$ cat src/rtl/sdram_pkg.sv
// ---------------------------------------------------------------------------
// sdram_pkg
// Shared definitions for the SDRAM request arbiter slice.
//   SDRAM_AW / SDRAM_DW   : default word address / data widths
//   SDRAM_ACC_TIMEOUT     : default cycles allowed for m_busy to rise
//   state_t               : arbiter FSM state encoding
//   op_t                  : latched operation kind (read / write)
// ---------------------------------------------------------------------------
package sdram_pkg;

   localparam int SDRAM_AW          = 24;
   localparam int SDRAM_DW          = 16;
   localparam int SDRAM_ACC_TIMEOUT = 8;

   typedef enum logic [2:0] {
      IDLE     = 3'd0,
      D_ISSUE  = 3'd1,
      D_WAIT   = 3'd2,
      I_ISSUE0 = 3'd3,
      I_WAIT0  = 3'd4,
      I_ISSUE1 = 3'd5,
      I_WAIT1  = 3'd6
   } state_t;

   typedef enum logic {
      OP_RD = 1'b0,
      OP_WR = 1'b1
   } op_t;

   // True for any state that issues a request pulse to the controller.
   function automatic logic isIssueState(input state_t s);
      return (s == D_ISSUE) || (s == I_ISSUE0) || (s == I_ISSUE1);
   endfunction

   // True for any state that is waiting on the controller's busy handshake.
   function automatic logic isWaitState(input state_t s);
      return (s == D_WAIT) || (s == I_WAIT0) || (s == I_WAIT1);
   endfunction

endpackage

$ cat src/rtl/sdram_busy_tracker.sv
// ---------------------------------------------------------------------------
// sdram_busy_tracker
// Follows the controller's m_busy after a request pulse and reports when the
// access has finished or when the controller never picked it up.
//   clk, rst    : clock, asynchronous active-high reset
//   i_start     : high during the request pulse cycle; re-arms the tracker
//   i_active    : high while the arbiter waits for this access
//   i_busy      : controller busy
//   o_done      : busy was seen and has now dropped (completion cycle)
//   o_timeout   : busy never rose within ACC_TIMEOUT wait cycles
// ---------------------------------------------------------------------------
module sdram_busy_tracker
   import sdram_pkg::*;
#(
   parameter int ACC_TIMEOUT = SDRAM_ACC_TIMEOUT
) (
   input  logic clk,
   input  logic rst,
   input  logic i_start,
   input  logic i_active,
   input  logic i_busy,
   output logic o_done,
   output logic o_timeout
);

   localparam int CW = $clog2(ACC_TIMEOUT + 1);
   localparam logic [CW-1:0] LAST_COUNT = CW'(ACC_TIMEOUT - 1);

   logic          r_seen;
   logic [CW-1:0] r_count;

   // The tracker is cleared by the request pulse so that the first wait cycle
   // sees a count of zero. While waiting it either notes that busy has risen
   // (phase B from then on) or counts another idle cycle. The counter saturates
   // at its last value because the FSM leaves the wait state on timeout anyway.
   always_ff @(posedge clk or posedge rst) begin
      if (rst) begin
         r_seen  <= 1'b0;
         r_count <= '0;
      end else if (i_start) begin
         r_seen  <= 1'b0;
         r_count <= '0;
      end else if (i_active && !r_seen) begin
         if (i_busy) begin
            r_seen <= 1'b1;
         end else if (r_count != LAST_COUNT) begin
            r_count <= r_count + CW'(1);
         end
      end
   end

   // Completion is the first non-busy cycle after busy was seen; timeout is
   // the last allowed wait cycle still passing without busy.
   always_comb begin
      o_done    = i_active && r_seen && !i_busy;
      o_timeout = i_active && !r_seen && !i_busy && (r_count == LAST_COUNT);
   end

endmodule

$ cat src/rtl/sdram_arbiter.sv
// ---------------------------------------------------------------------------
// sdram_arbiter
// Merges the CPU instruction-fetch port and the data port onto the SDRAM
// controller's single request interface. Data accesses are one 16-bit word;
// a fetch is two consecutive single-word reads returned as one 32-bit word.
//   clk, rst                 : clock, asynchronous active-high reset
//   i_addr/i_req             : fetch request (held until i_ack)
//   i_ack/i_data             : fetch completion pulse and 32-bit instruction
//   d_addr/d_wdata           : data address and write data
//   d_read/d_write           : data request (held until d_ack)
//   d_ack/d_rdata            : data completion pulse and read data
//   m_addr/m_wdata           : controller address / write data (held)
//   m_read_req/m_write_req   : controller request pulses
//   m_rdata/m_busy           : controller read data and busy
//   err                      : sticky lost-transaction flag
// ---------------------------------------------------------------------------
module sdram_arbiter
   import sdram_pkg::*;
#(
   parameter int AW          = SDRAM_AW,
   parameter int DW          = SDRAM_DW,
   parameter int ACC_TIMEOUT = SDRAM_ACC_TIMEOUT
) (
   input  logic            clk,
   input  logic            rst,
   input  logic [AW-1:0]   i_addr,
   input  logic            i_req,
   output logic            i_ack,
   output logic [2*DW-1:0] i_data,
   input  logic [AW-1:0]   d_addr,
   input  logic [DW-1:0]   d_wdata,
   input  logic            d_read,
   input  logic            d_write,
   output logic            d_ack,
   output logic [DW-1:0]   d_rdata,
   output logic [AW-1:0]   m_addr,
   output logic [DW-1:0]   m_wdata,
   output logic            m_read_req,
   output logic            m_write_req,
   input  logic [DW-1:0]   m_rdata,
   input  logic            m_busy,
   output logic            err
);

   state_t            r_state;
   state_t            w_nextState;
   op_t               r_op;
   logic [AW-1:0]     r_mAddr;
   logic [DW-1:0]     r_mWdata;
   logic [2*DW-1:0]   r_iData;
   logic [DW-1:0]     r_dRdata;
   logic              r_iAck;
   logic              r_dAck;
   logic              r_err;

   logic              w_sampleOk;
   logic              w_dReq;
   logic              w_dSel;
   logic              w_iSel;
   logic              w_start;
   logic              w_active;
   logic              w_done;
   logic              w_timeout;
   logic              w_mReadReq;
   logic              w_mWriteReq;

   // Requests are only looked at in IDLE, and not during the ack cycle:
   // the requester still holds its request while the ack is visible, so
   // sampling then would serve the same request a second time.
   always_comb begin
      w_sampleOk = !r_iAck && !r_dAck;
      w_dReq     = d_read || d_write;
      w_dSel     = (r_state == IDLE) && w_sampleOk && w_dReq;
      w_iSel     = (r_state == IDLE) && w_sampleOk && i_req && !w_dReq;
   end

   sdram_busy_tracker #(
      .ACC_TIMEOUT (ACC_TIMEOUT)
   ) u_busyTracker (
      .clk       (clk),
      .rst       (rst),
      .i_start   (w_start),
      .i_active  (w_active),
      .i_busy    (m_busy),
      .o_done    (w_done),
      .o_timeout (w_timeout)
   );

   // State register.
   always_ff @(posedge clk or posedge rst) begin
      if (rst) begin
         r_state <= IDLE;
      end else begin
         r_state <= w_nextState;
      end
   end

   // Next-state logic. Each issue state lasts a single cycle; each wait state
   // leaves on completion, or on timeout straight back to IDLE without an ack.
   // A fetch always runs both halves before IDLE is seen again, so a data
   // request arriving mid-fetch simply waits.
   always_comb begin
      w_nextState = r_state;
      case (r_state)
         IDLE: begin
            if (w_dSel) begin
               w_nextState = D_ISSUE;
            end else if (w_iSel) begin
               w_nextState = I_ISSUE0;
            end
         end
         D_ISSUE:  w_nextState = D_WAIT;
         D_WAIT: begin
            if (w_timeout || w_done) begin
               w_nextState = IDLE;
            end
         end
         I_ISSUE0: w_nextState = I_WAIT0;
         I_WAIT0: begin
            if (w_timeout) begin
               w_nextState = IDLE;
            end else if (w_done) begin
               w_nextState = I_ISSUE1;
            end
         end
         I_ISSUE1: w_nextState = I_WAIT1;
         I_WAIT1: begin
            if (w_timeout || w_done) begin
               w_nextState = IDLE;
            end
         end
         default:  w_nextState = IDLE;
      endcase
   end

   // Output decode. The request pulses come straight from the issue states,
   // which are one cycle long, so each pulse is exactly one cycle wide.
   always_comb begin
      w_mReadReq  = ((r_state == D_ISSUE) && (r_op == OP_RD))
                    || (r_state == I_ISSUE0) || (r_state == I_ISSUE1);
      w_mWriteReq = (r_state == D_ISSUE) && (r_op == OP_WR);
      w_start     = isIssueState(r_state);
      w_active    = isWaitState(r_state);
   end

   // Datapath registers. Address, write data and op are captured when a
   // request is selected and then held until the next selection, which keeps
   // m_addr/m_wdata stable through the whole access and leaves the last
   // values on the bus while idle. The second fetch half reuses the address
   // register incremented by one, wrapping naturally at the top of the space.
   // Acks are registered so they appear the cycle after completion.
   always_ff @(posedge clk or posedge rst) begin
      if (rst) begin
         r_op     <= OP_RD;
         r_mAddr  <= '0;
         r_mWdata <= '0;
         r_iData  <= '0;
         r_dRdata <= '0;
         r_iAck   <= 1'b0;
         r_dAck   <= 1'b0;
         r_err    <= 1'b0;
      end else begin
         r_dAck <= (r_state == D_WAIT) && w_done;
         r_iAck <= (r_state == I_WAIT1) && w_done;

         if (w_timeout) begin
            r_err <= 1'b1;
         end

         if (w_dSel) begin
            r_op     <= d_write ? OP_WR : OP_RD;
            r_mAddr  <= d_addr;
            r_mWdata <= d_wdata;
         end else if (w_iSel) begin
            r_op    <= OP_RD;
            r_mAddr <= i_addr;
         end

         if ((r_state == D_WAIT) && w_done && (r_op == OP_RD)) begin
            r_dRdata <= m_rdata;
         end

         if ((r_state == I_WAIT0) && w_done) begin
            r_iData[2*DW-1:DW] <= m_rdata;
            r_mAddr            <= r_mAddr + AW'(1);
         end

         if ((r_state == I_WAIT1) && w_done) begin
            r_iData[DW-1:0] <= m_rdata;
         end
      end
   end

   // Port hookup.
   always_comb begin
      i_ack       = r_iAck;
      i_data      = r_iData;
      d_ack       = r_dAck;
      d_rdata     = r_dRdata;
      m_addr      = r_mAddr;
      m_wdata     = r_mWdata;
      m_read_req  = w_mReadReq;
      m_write_req = w_mWriteReq;
      err         = r_err;
   end

endmodule

$ cat config.mk
export PLATFORM = asap7
export DESIGN_NAME = sdram_arbiter
export DESIGN_NICKNAME = d
export VERILOG_FILES = /design/src/rtl/sdram_pkg.sv /design/src/rtl/sdram_busy_tracker.sv /design/src/rtl/sdram_arbiter.sv
export SDC_FILE = /design/constraint.sdc
export NUM_CORES = 1
export LEC_CHECK = 0
export BUFFER_PORTS_ARGS = -buffer_cell BUFx3_ASAP7_75t_R
export CAP_MARGIN = 20
export CORE_MARGIN = 1
export CORE_UTILIZATION = 53
export CORNER = BC
export DETAILED_ROUTE_END_ITERATION = 7
export PLACE_DENSITY = 0.8
export SYNTH_ARGS = -nofsm -noshare
export SYNTH_HDL_FRONTEND = slang
export SYNTH_SLANG_ARGS = --single-unit
$ cat constraint.sdc
# times in ps, capacitances in fF
create_clock -name clk -period 260 [get_ports clk]
set_input_delay 13 -clock clk [delete_from_list [all_inputs] [get_ports clk]]
set_output_delay 13 -clock clk [all_outputs]
set_load 1 [all_outputs]
$ cat asap7_excerpts/config.mk
# Some lines of asap7/config.mk
# The design's config.mk overrides what is set with ?=.
export DONT_USE_CELLS          = *x1p*_ASAP7* *xp*_ASAP7*
export DONT_USE_CELLS          += SDF* ICG*
export IO_PLACER_H             ?= M4
export IO_PLACER_V             ?= M5
export PLACE_DENSITY ?= 0.60
export MIN_ROUTING_LAYER       ?= M2
export MIN_CLK_ROUTING_LAYER   ?= M4
export MAX_ROUTING_LAYER       ?= M7
$ cat asap7_excerpts/tech.lef
# Some lines of asap7/lef/asap7_tech_1x_201209.lef
LAYER M1
  TYPE ROUTING ;
  DIRECTION VERTICAL ;
  PITCH 0.036 ;
  WIDTH 0.018 ;
END M1
LAYER M2
  TYPE ROUTING ;
  DIRECTION HORIZONTAL ;
  WIDTH 0.018 ;
  PITCH 0.045 0.036 ;
END M2
LAYER M3
  TYPE ROUTING ;
  DIRECTION VERTICAL ;
  PITCH 0.036 ;
  WIDTH 0.018 ;
END M3
LAYER M4
  TYPE ROUTING ;
  DIRECTION HORIZONTAL ;
  PITCH 0.048 ;
  WIDTH 0.024 ;
END M4
LAYER M5
  TYPE ROUTING ;
  DIRECTION VERTICAL ;
  PITCH 0.048 ;
  WIDTH 0.024 ;
END M5
LAYER M6
  TYPE ROUTING ;
  DIRECTION HORIZONTAL ;
  PITCH 0.064 ;
  WIDTH 0.032 ;
END M6
LAYER M7
  TYPE ROUTING ;
  DIRECTION VERTICAL ;
  PITCH 0.064 ;
  WIDTH 0.032 ;
  TYPE ROUTING ;
  DIRECTION VERTICAL ;
END M7
# Some lines of asap7/lef/asap7sc7p5t_28_R_1x_220121a.lef
SITE asap7sc7p5t
  CLASS CORE ;
  SIZE 0.054 BY 0.270 ;
END asap7sc7p5t
$ cat asap7_excerpts/setRC.tcl
# Some lines of asap7/setRC.tcl
# Resistance in kohm and capacitance in fF, per um of wire. Final timing uses extracted values instead.
set_layer_rc -layer M2 -resistance 4.62311E-02 -capacitance 1.84542E-01
set_layer_rc -layer M3 -resistance 3.63251E-02 -capacitance 1.53955E-01
set_layer_rc -layer M4 -resistance 2.03083E-02 -capacitance 1.89434E-01
set_layer_rc -layer M5 -resistance 1.93005E-02 -capacitance 1.71593E-01
set_layer_rc -layer M6 -resistance 1.18619E-02 -capacitance 1.76146E-01
set_layer_rc -layer M7 -resistance 1.25311E-02 -capacitance 1.47030E-01
set_wire_rc -signal -resistance 3.23151E-02 -capacitance 1.73323E-01
set_wire_rc -clock -resistance 5.13971E-02 -capacitance 1.44549E-01
$ cat asap7_excerpts/cells.lib
/* An excerpt, not the whole library; the values are those that the flow read. It holds, for a
   selection of cell families, the type with the most total area after synthesis. Some cells of the
   worst setup path after synthesis are included. Some of that path's arcs have their delay table,
   with only the index points near the path's slews and loads. Of an arc's conditions, only those
   that set its delay on the path are kept. The other tables are samples, cut to their first index
   points. Units and nominal conditions, the same in each file, are given once. Everything else is
   left out. */
/* asap7/lib/NLDM/asap7sc7p5t_AO_RVT_FF_nldm_211120.lib.gz */
library (asap7sc7p5t_AO_RVT_FF_nldm_211120) {
  delay_model : table_lookup;
  capacitive_load_unit (1,ff);
  leakage_power_unit : "1pW";
  time_unit : "1ps";
  voltage_unit : "1V";
  input_threshold_pct_fall : 50;
  input_threshold_pct_rise : 50;
  nom_temperature : 0;
  nom_voltage : 0.77;
  output_threshold_pct_fall : 50;
  output_threshold_pct_rise : 50;
  slew_lower_threshold_pct_fall : 10;
  slew_lower_threshold_pct_rise : 10;
  slew_upper_threshold_pct_fall : 90;
  slew_upper_threshold_pct_rise : 90;
  operating_conditions (PVT_0P77V_0C) {
    process : 1;
    temperature : 0;
    voltage : 0.77;
  }
  cell (AO21x1_ASAP7_75t_R) {
    area : 0.08748;
    leakage_power () {
      value : 82.0151;
    }
    pin (Y) {
      direction : output;
      function : "(A1 * A2) + (B)";
    }
    pin (A1) {
      direction : input;
      capacitance : 0.620008;
      rise_capacitance : 0.620008;
      fall_capacitance : 0.611597;
    }
    pin (A2) {
      direction : input;
      capacitance : 0.634173;
      rise_capacitance : 0.634173;
      fall_capacitance : 0.634001;
    }
    pin (B) {
      direction : input;
      capacitance : 0.634463;
      rise_capacitance : 0.626818;
      fall_capacitance : 0.634463;
    }
  }
}
/* asap7/lib/NLDM/asap7sc7p5t_INVBUF_RVT_FF_nldm_220122.lib.gz */
library (asap7sc7p5t_INVBUF_RVT_FF_nldm_211120) {
  lu_table_template (delay_template_7x7_x1) {
    variable_1 : input_net_transition;
    variable_2 : total_output_net_capacitance;
  }
  cell (BUFx3_ASAP7_75t_R) {
    area : 0.08748;
    pin (Y) {
      direction : output;
      function : "A";
      timing () {
        related_pin : "A";
        timing_sense : positive_unate;
        timing_type : combinational;
        cell_fall (delay_template_7x7_x1) {
          index_1 ("10, 20");
          index_2 ("2.88, 5.76, 11.52");
          values ( \
            "15.4008, 18.1104, 22.91", \
            "18.4813, 21.196, 26.0084" \
          );
        }
      }
    }
    pin (A) {
      direction : input;
      capacitance : 0.693513;
      rise_capacitance : 0.693366;
      fall_capacitance : 0.693513;
    }
  }
  cell (INVx1_ASAP7_75t_R) {
    area : 0.04374;
    leakage_power () {
      value : 32.6162;
    }
    pin (Y) {
      direction : output;
      function : "!A";
    }
    pin (A) {
      direction : input;
      capacitance : 0.683716;
      rise_capacitance : 0.683678;
      fall_capacitance : 0.683716;
    }
  }
}
/* asap7/lib/NLDM/asap7sc7p5t_OA_RVT_FF_nldm_211120.lib.gz */
library (asap7sc7p5t_OA_RVT_FF_nldm_211120) {
  lu_table_template (delay_template_7x7_x1) {
    variable_1 : input_net_transition;
    variable_2 : total_output_net_capacitance;
  }
  cell (OA21x2_ASAP7_75t_R) {
    area : 0.10206;
    leakage_power () {
      value : 118.393;
    }
    pin (Y) {
      direction : output;
      function : "(A1 * B) + (A2 * B)";
    }
    pin (A1) {
      direction : input;
      capacitance : 0.618357;
      rise_capacitance : 0.61012;
      fall_capacitance : 0.618357;
    }
    pin (A2) {
      direction : input;
      capacitance : 0.64849;
      rise_capacitance : 0.64849;
      fall_capacitance : 0.648421;
    }
    pin (B) {
      direction : input;
      capacitance : 0.636321;
      rise_capacitance : 0.636321;
      fall_capacitance : 0.629252;
    }
  }
  cell (OA33x2_ASAP7_75t_R) {
    area : 0.1458;
    pin (Y) {
      direction : output;
      function : "(A1 * B1) + (A1 * B2) + (A1 * B3) + (A2 * B1) + (A2 * B2) + (A2 * B3) + (A3 * B1) + (A3 * B2) + (A3 * B3)";
      timing () {
        related_pin : "A3";
        timing_sense : positive_unate;
        timing_type : combinational;
        when : "(!A1 * !A2 * B1 * B2 * B3)";
        cell_fall (delay_template_7x7_x1) {
          index_1 ("5, 10, 20, 40");
          index_2 ("1.44, 2.88, 5.76");
          values ( \
            "28.3322, 31.3823, 36.2283", \
            "29.5233, 32.5743, 37.414", \
            "32.1521, 35.2002, 40.0482", \
            "38.1755, 41.2352, 46.0857" \
          );
        }
      }
    }
    pin (A1) {
      direction : input;
      capacitance : 0.578531;
      rise_capacitance : 0.577624;
      fall_capacitance : 0.578531;
    }
    pin (A2) {
      direction : input;
      capacitance : 0.549407;
      rise_capacitance : 0.548142;
      fall_capacitance : 0.549407;
    }
    pin (A3) {
      direction : input;
      capacitance : 0.613542;
      rise_capacitance : 0.613542;
      fall_capacitance : 0.606359;
    }
    pin (B1) {
      direction : input;
      capacitance : 0.612837;
      rise_capacitance : 0.605274;
      fall_capacitance : 0.612837;
    }
    pin (B2) {
      direction : input;
      capacitance : 0.593412;
      rise_capacitance : 0.585787;
      fall_capacitance : 0.593412;
    }
    pin (B3) {
      direction : input;
      capacitance : 0.648884;
      rise_capacitance : 0.648884;
      fall_capacitance : 0.648572;
    }
  }
}
/* asap7/lib/NLDM/asap7sc7p5t_SIMPLE_RVT_FF_nldm_211120.lib.gz */
library (asap7sc7p5t_SIMPLE_RVT_FF_nldm_250407) {
  lu_table_template (delay_template_7x7) {
    variable_1 : input_net_transition;
    variable_2 : total_output_net_capacitance;
  }
  cell (OR3x2_ASAP7_75t_R) {
    area : 0.10206;
    pin (Y) {
      direction : output;
      function : "(A) + (B) + (C)";
      timing () {
        related_pin : "B";
        timing_sense : positive_unate;
        timing_type : combinational;
        cell_fall (delay_template_7x7) {
          index_1 ("10, 20, 40");
          index_2 ("1.44, 2.88, 5.76");
          values ( \
            "24.965, 27.8852, 32.607", \
            "27.2098, 30.1221, 34.8466", \
            "31.377, 34.3458, 39.1263" \
          );
        }
      }
    }
    pin (A) {
      direction : input;
      capacitance : 0.654571;
      rise_capacitance : 0.654571;
      fall_capacitance : 0.653536;
    }
    pin (B) {
      direction : input;
      capacitance : 0.613134;
      rise_capacitance : 0.601292;
      fall_capacitance : 0.613134;
    }
    pin (C) {
      direction : input;
      capacitance : 0.643408;
      rise_capacitance : 0.630368;
      fall_capacitance : 0.643408;
    }
  }
  cell (OR5x1_ASAP7_75t_R) {
    area : 0.11664;
    pin (Y) {
      direction : output;
      function : "(A) + (B) + (C) + (D) + (E)";
      timing () {
        related_pin : "E";
        timing_sense : positive_unate;
        timing_type : combinational;
        cell_fall (delay_template_7x7) {
          index_1 ("10, 20, 40");
          index_2 ("0.72, 1.44");
          values ( \
            "32.3439, 35.5111", \
            "33.7983, 36.968", \
            "36.176, 39.3605" \
          );
        }
      }
    }
    pin (A) {
      direction : input;
      capacitance : 0.56734;
      rise_capacitance : 0.56734;
      fall_capacitance : 0.565436;
    }
    pin (B) {
      direction : input;
      capacitance : 0.522478;
      rise_capacitance : 0.511084;
      fall_capacitance : 0.522478;
    }
    pin (C) {
      direction : input;
      capacitance : 0.520474;
      rise_capacitance : 0.508527;
      fall_capacitance : 0.520474;
    }
    pin (D) {
      direction : input;
      capacitance : 0.52088;
      rise_capacitance : 0.508005;
      fall_capacitance : 0.52088;
    }
    pin (E) {
      direction : input;
      capacitance : 0.561649;
      rise_capacitance : 0.547954;
      fall_capacitance : 0.561649;
    }
  }
}
/* asap7/lib/NLDM/asap7sc7p5t_SEQ_RVT_FF_nldm_220123.lib */
library (asap7sc7p5t_SEQ_RVT_FF_nldm_220123) {
  lu_table_template (delay_template_7x7) {
    variable_1 : input_net_transition;
    variable_2 : total_output_net_capacitance;
  }
  power_lut_template (passive_power_template_7x1) {
    variable_1 : input_transition_time;
  }
  cell (DFFASRHQNx1_ASAP7_75t_R) {
    area : 0.37908;
    leakage_power () {
      value : 190.671;
    }
    pin (QN) {
      direction : output;
      function : "IQN";
      timing () {
        related_pin : "CLK";
        timing_sense : non_unate;
        timing_type : rising_edge;
        cell_fall (delay_template_7x7) {
          index_1 ("5, 10, 20");
          index_2 ("2.88, 5.76, 11.52");
          values ( \
            "46.7566, 56.3899, 71.9257", \
            "48.2945, 57.9249, 73.4601", \
            "51.0991, 60.73, 76.2625" \
          );
        }
      }
    }
    pin (CLK) {
      direction : input;
      capacitance : 0.503152;
      rise_capacitance : 0.503152;
      fall_capacitance : 0.502958;
      internal_power () {
        when : "(!D * !RESETN * !SETN * !QN)";
        rise_power (passive_power_template_7x1) {
          index_1 ("5, 10, 20");
          values ( \
            "0.3345, 0.32966, 0.324972" \
          );
        }
      }
    }
    pin (D) {
      direction : input;
      capacitance : 0.623429;
      rise_capacitance : 0.623429;
      fall_capacitance : 0.620511;
    }
    pin (RESETN) {
      direction : input;
      capacitance : 0.802909;
      rise_capacitance : 0.802909;
      fall_capacitance : 0.800303;
    }
    pin (SETN) {
      direction : input;
      capacitance : 1.16446;
      rise_capacitance : 1.16211;
      fall_capacitance : 1.16446;
    }
    ff (IQN,IQNN) {
      clear : "!SETN";
      clocked_on : "CLK";
      next_state : "!D";
      preset : "!RESETN";
    }
  }
}
---- The excerpt's cells in the synthesized netlist ----
cells by type
  cell type         count  area (um^2)
  DFFASRHQNx1       100    37.908
  OA21x2            72     7.348
  AO21x1            67     5.861
  INVx1             102    4.461
  OR5x1             6      0.700
  OA33x2            3      0.437
  BUFx3             2      0.175
  OR3x2             1      0.102
  other types (29)  202    19.960
  all cells         555    76.953

---- Cell delays on the worst setup path before layout ----
Ideal clock, no wire load.
start of the path
  path type ............................... register -> register
  clock arrival at the launching flip-flop .. 0.0 ps
arcs
  cell type    pins       transitions   slew at the input (ps)  fanout  load (fF)  cell delay (ps)
  DFFASRHQNx1  CLK to QN  rise to fall  0.0                     5       3.81       48.3
  OR5x1        B to Y     fall to fall  31.3                    5       3.04       41.8
  OR5x1        E to Y     fall to fall  23.6                    1       0.69       34.1
  BUFx3        A to Y     fall to fall  11.5                    7       5.16       18.0
  OR3x2        B to Y     fall to fall  11.9                    3       3.22       28.9
  OA33x2       A3 to Y    fall to fall  15.0                    1       0.43       28.7
  OA211x2      B to Y     fall to fall  9.4                     1       0.62       25.3
end of the path
  arrival time ............................ 225.1 ps
  data required time ...................... 254.1 ps
  slack ................................... 28.9 ps

==> impl_results.md <==
- Mapped cell area: 76.95 um^2
- Synth area leaders: DFFASRHQNx1 (49%), OA21x2 (9.5%), AO21x1 (7.6%)
- Clk root buf: BUFx4
- Min setup slack post-route: 5.995 ps
- Comb power frac: 0.575
- Overflow after GRT: 0
- Vias: 7058
- Top cell type by total area after synthesis: DFFASRHQNx1
- Layout area overhead: 43.69%
- Final core occ: 0.7764
- Die Width: 14.05 um
- Final worst-path cycle share: 0.9769
- Crit Path Category: reg2reg
- Final Hold Fails: 0
- Mapped Avg Cell Area: 0.1387 um^2
- Worst-path fanout max: 15
- Post-CTS setup buffer count: 0
- GRT Overall Usage: 0.1266
- Worst setup SP type: flop
- Cts bufs inserted: 9
- PortBufs: 178
- Fin area: 110.6 um^2
- H-tree depth: 3
- Synth top cells by count: INVx1 (102), DFFASRHQNx1 (100), OA21x2 (72)
- Routed len/inst: 1.932 um
- Async SR Flop Fraction: 1.000
- Crit path max-delay family: simple AND/OR/NAND/NOR gates
- Final setup fails: 0
- Placed Area: 99.01 um^2
- Core footprint: 142.4 um^2
- Pwr dens: 32900 nW/um^2
- Sequential-to-total area share from yosys stat: 0.4926
- CTS Hold Buffers Added: 124
- CTS tree: built
- Dpl cells: 909
- Antenna cells: 0
- Latest clock arrival within the worst-skew pair: 51 ps
- GPL Wtd Cong: 0.5883
- VDD IR-drop max: 0.007173 V
- Worst slew margin: 0.6234
- Max clock buf depth: 2
- Chip height: 14.05 um
- Max-Cap Viols: 0
- CP endpoint kind: flop
- First-pass DRT Iterations: 4
- Final Max Slew Viols: 0
- Fill cells: 669
- Minimum clock period: 254.0 ps
- Die ar.: 197.4 um^2
- Post-DP HPWL: 1457 um
- CP bufs+invs: 3
- Setup_tns: 0 ps
- Synth Register Bits: 100
- Synth Instances: 555
- CTS clock-pin slew for the worst setup and hold paths: 22 ps
- Layout cell share with drive strength beyond 1: 0.5124
- Slew @ Worst Pin: 120.5 ps
- Sequential power share: 0.327
- Unrepaired setup endpoints after global routing: no
- Max Fclk: 3.937 GHz
- Vias per inst: 6.671
- Status: finished, final reports clean
- Antenna Nets Post-Route: 0
- Setup Skew: 4.043 ps
- # DRC: 0
- Worst Path Required: 298 ps
- Post-Route WL: 2044 um
- Power Total: 3.638 mW
- Crit-path max cell delay: 61 ps
- Post-route insts no fill: 1058
- Most frequent cell after synthesis: INVx1
- CTS resizes: 0
- CP Data Arrival Time: 292 ps
- Post-synth cell types: 37
- Post-synth top area share: 0.4926
- DP Worst Slack: 23.15 ps
- Hold crit path type: in2reg
- Largest net degree at the start of global routing: 39
- WHS: 1.538 ps
- Number of global-route vias before repair: 6661
- Clock network power share: 0.098
- P_int: 2.358 mW
- # IOs: 179
- Slowest cell on the critical path: DFFASRHQNx1
- DR iter-0 viols: 212
- Yosys warning count: 1
- Switching Share: 0.3518
- Critical path cell sequence: INVx1, OR5x1, AND2x2, BUFx3, AO21x1, AOI221x1, BUFx2
- P_leak: 57.67 nW
- Net switching power: 1.280 mW
- Starting Density: 0.5403
- FP Rows: 44
- First-pass GRT wire length: 3241 um
- Synth Flop Type: DFFASRHQNx1
- # clock sinks: 100
- Nets@finish: 1051
[routing by layer]
layer	vias to the layer above	GRT usage	wire [um]
M7	-	0	0
M6	0	0	0
M5	0	0.05385	113
M4	114	0.05038	293
M3	677	0.2524	995
M2	3697	0.2681	641
M1	2570	-	-
[area by class of cell]
cell class	count	area, um^2	share of cell area
Clock buffer	12	1.502	0.01358
Clock inverter	4	0.3645	0.003296
Inverter	103	4.534	0.04101
Multi-Input combinational cell	316	31.90	0.2885
Sequential cell	100	37.91	0.3428
Tap cell	88	2.566	0.02321
Tie cell	100	4.374	0.03956
Timing Repair Buffer	335	27.43	0.2480
[sequential cells by signal (all words and copies together), names as in the netlist]
signal	flops
r_state	3
err	1
r_op	1
u_busyTracker.r_seen	1
m_addr	24
d_rdata	16
i_ack	1
u_busyTracker.r_count	4
m_wdata	16
d_ack	1
i_data	32
[cell usage in the layout, fill, tap and decap left out, types with 4 or more instances in the layout]
| cell type | count |
|---|---|
| AND2x2 | 10 |
| DFFASRHQNx1 | 100 |
| OR2x2 | 38 |
| BUFx3 | 201 |
| OR5x1 | 6 |
| OR4x1 | 7 |
| OA211x2 | 13 |
| NAND2x1 | 11 |
| OR3x1 | 14 |
| AND3x1 | 25 |
| INVx1 | 101 |
| BUFx2 | 133 |
| OA21x2 | 72 |
| TIEHIx1 | 100 |
| AOI21x1 | 10 |
| NOR3x1 | 4 |
| AO21x1 | 67 |
| BUFx4 | 9 |
| OAI21x1 | 8 |
[logic make-up after synthesis]
kind of cell,Yosys count,synth area share
buf+inv,138,0.09227
xor+xnor,1,0.002084
other cells,1,0.0005684
compound gates,188,0.2546
flops,100,0.4926
simple gates,127,0.1578
[worst min-delay path, cell delays in order]
cell,delay [ps]
BUFx3,10
NAND2x1,7
OA211x2,16
BUFx2,13
AOI211x1,7
[power groups by stage]
stage	clock network [mW]	registers (mW)	logic [mW]
after CTS	0.360	1.19	2.07
after global routing	0.375	1.20	2.17
after global placement	0	1.20	1.89
after detailed placement	0	1.20	1.92
final	0.358	1.19	2.09
after floorplan	0	1.18	1.33
[final timing paths]
check,from,endpoint,slack [ps],depth (start not counted)
worst max-delay path,r_state[1],m_addr[7],6,7
worst min-delay path,i_addr[6],m_addr[6],2,5
worst max register to register,r_state[1],m_addr[7],6,7
worst min register to register,err,err,38,1
max in group asynchronous,rst,m_addr[17],174,5
min in group asynchronous,rst,i_data[1],11,4
Power figures use the tool's default switching activity.
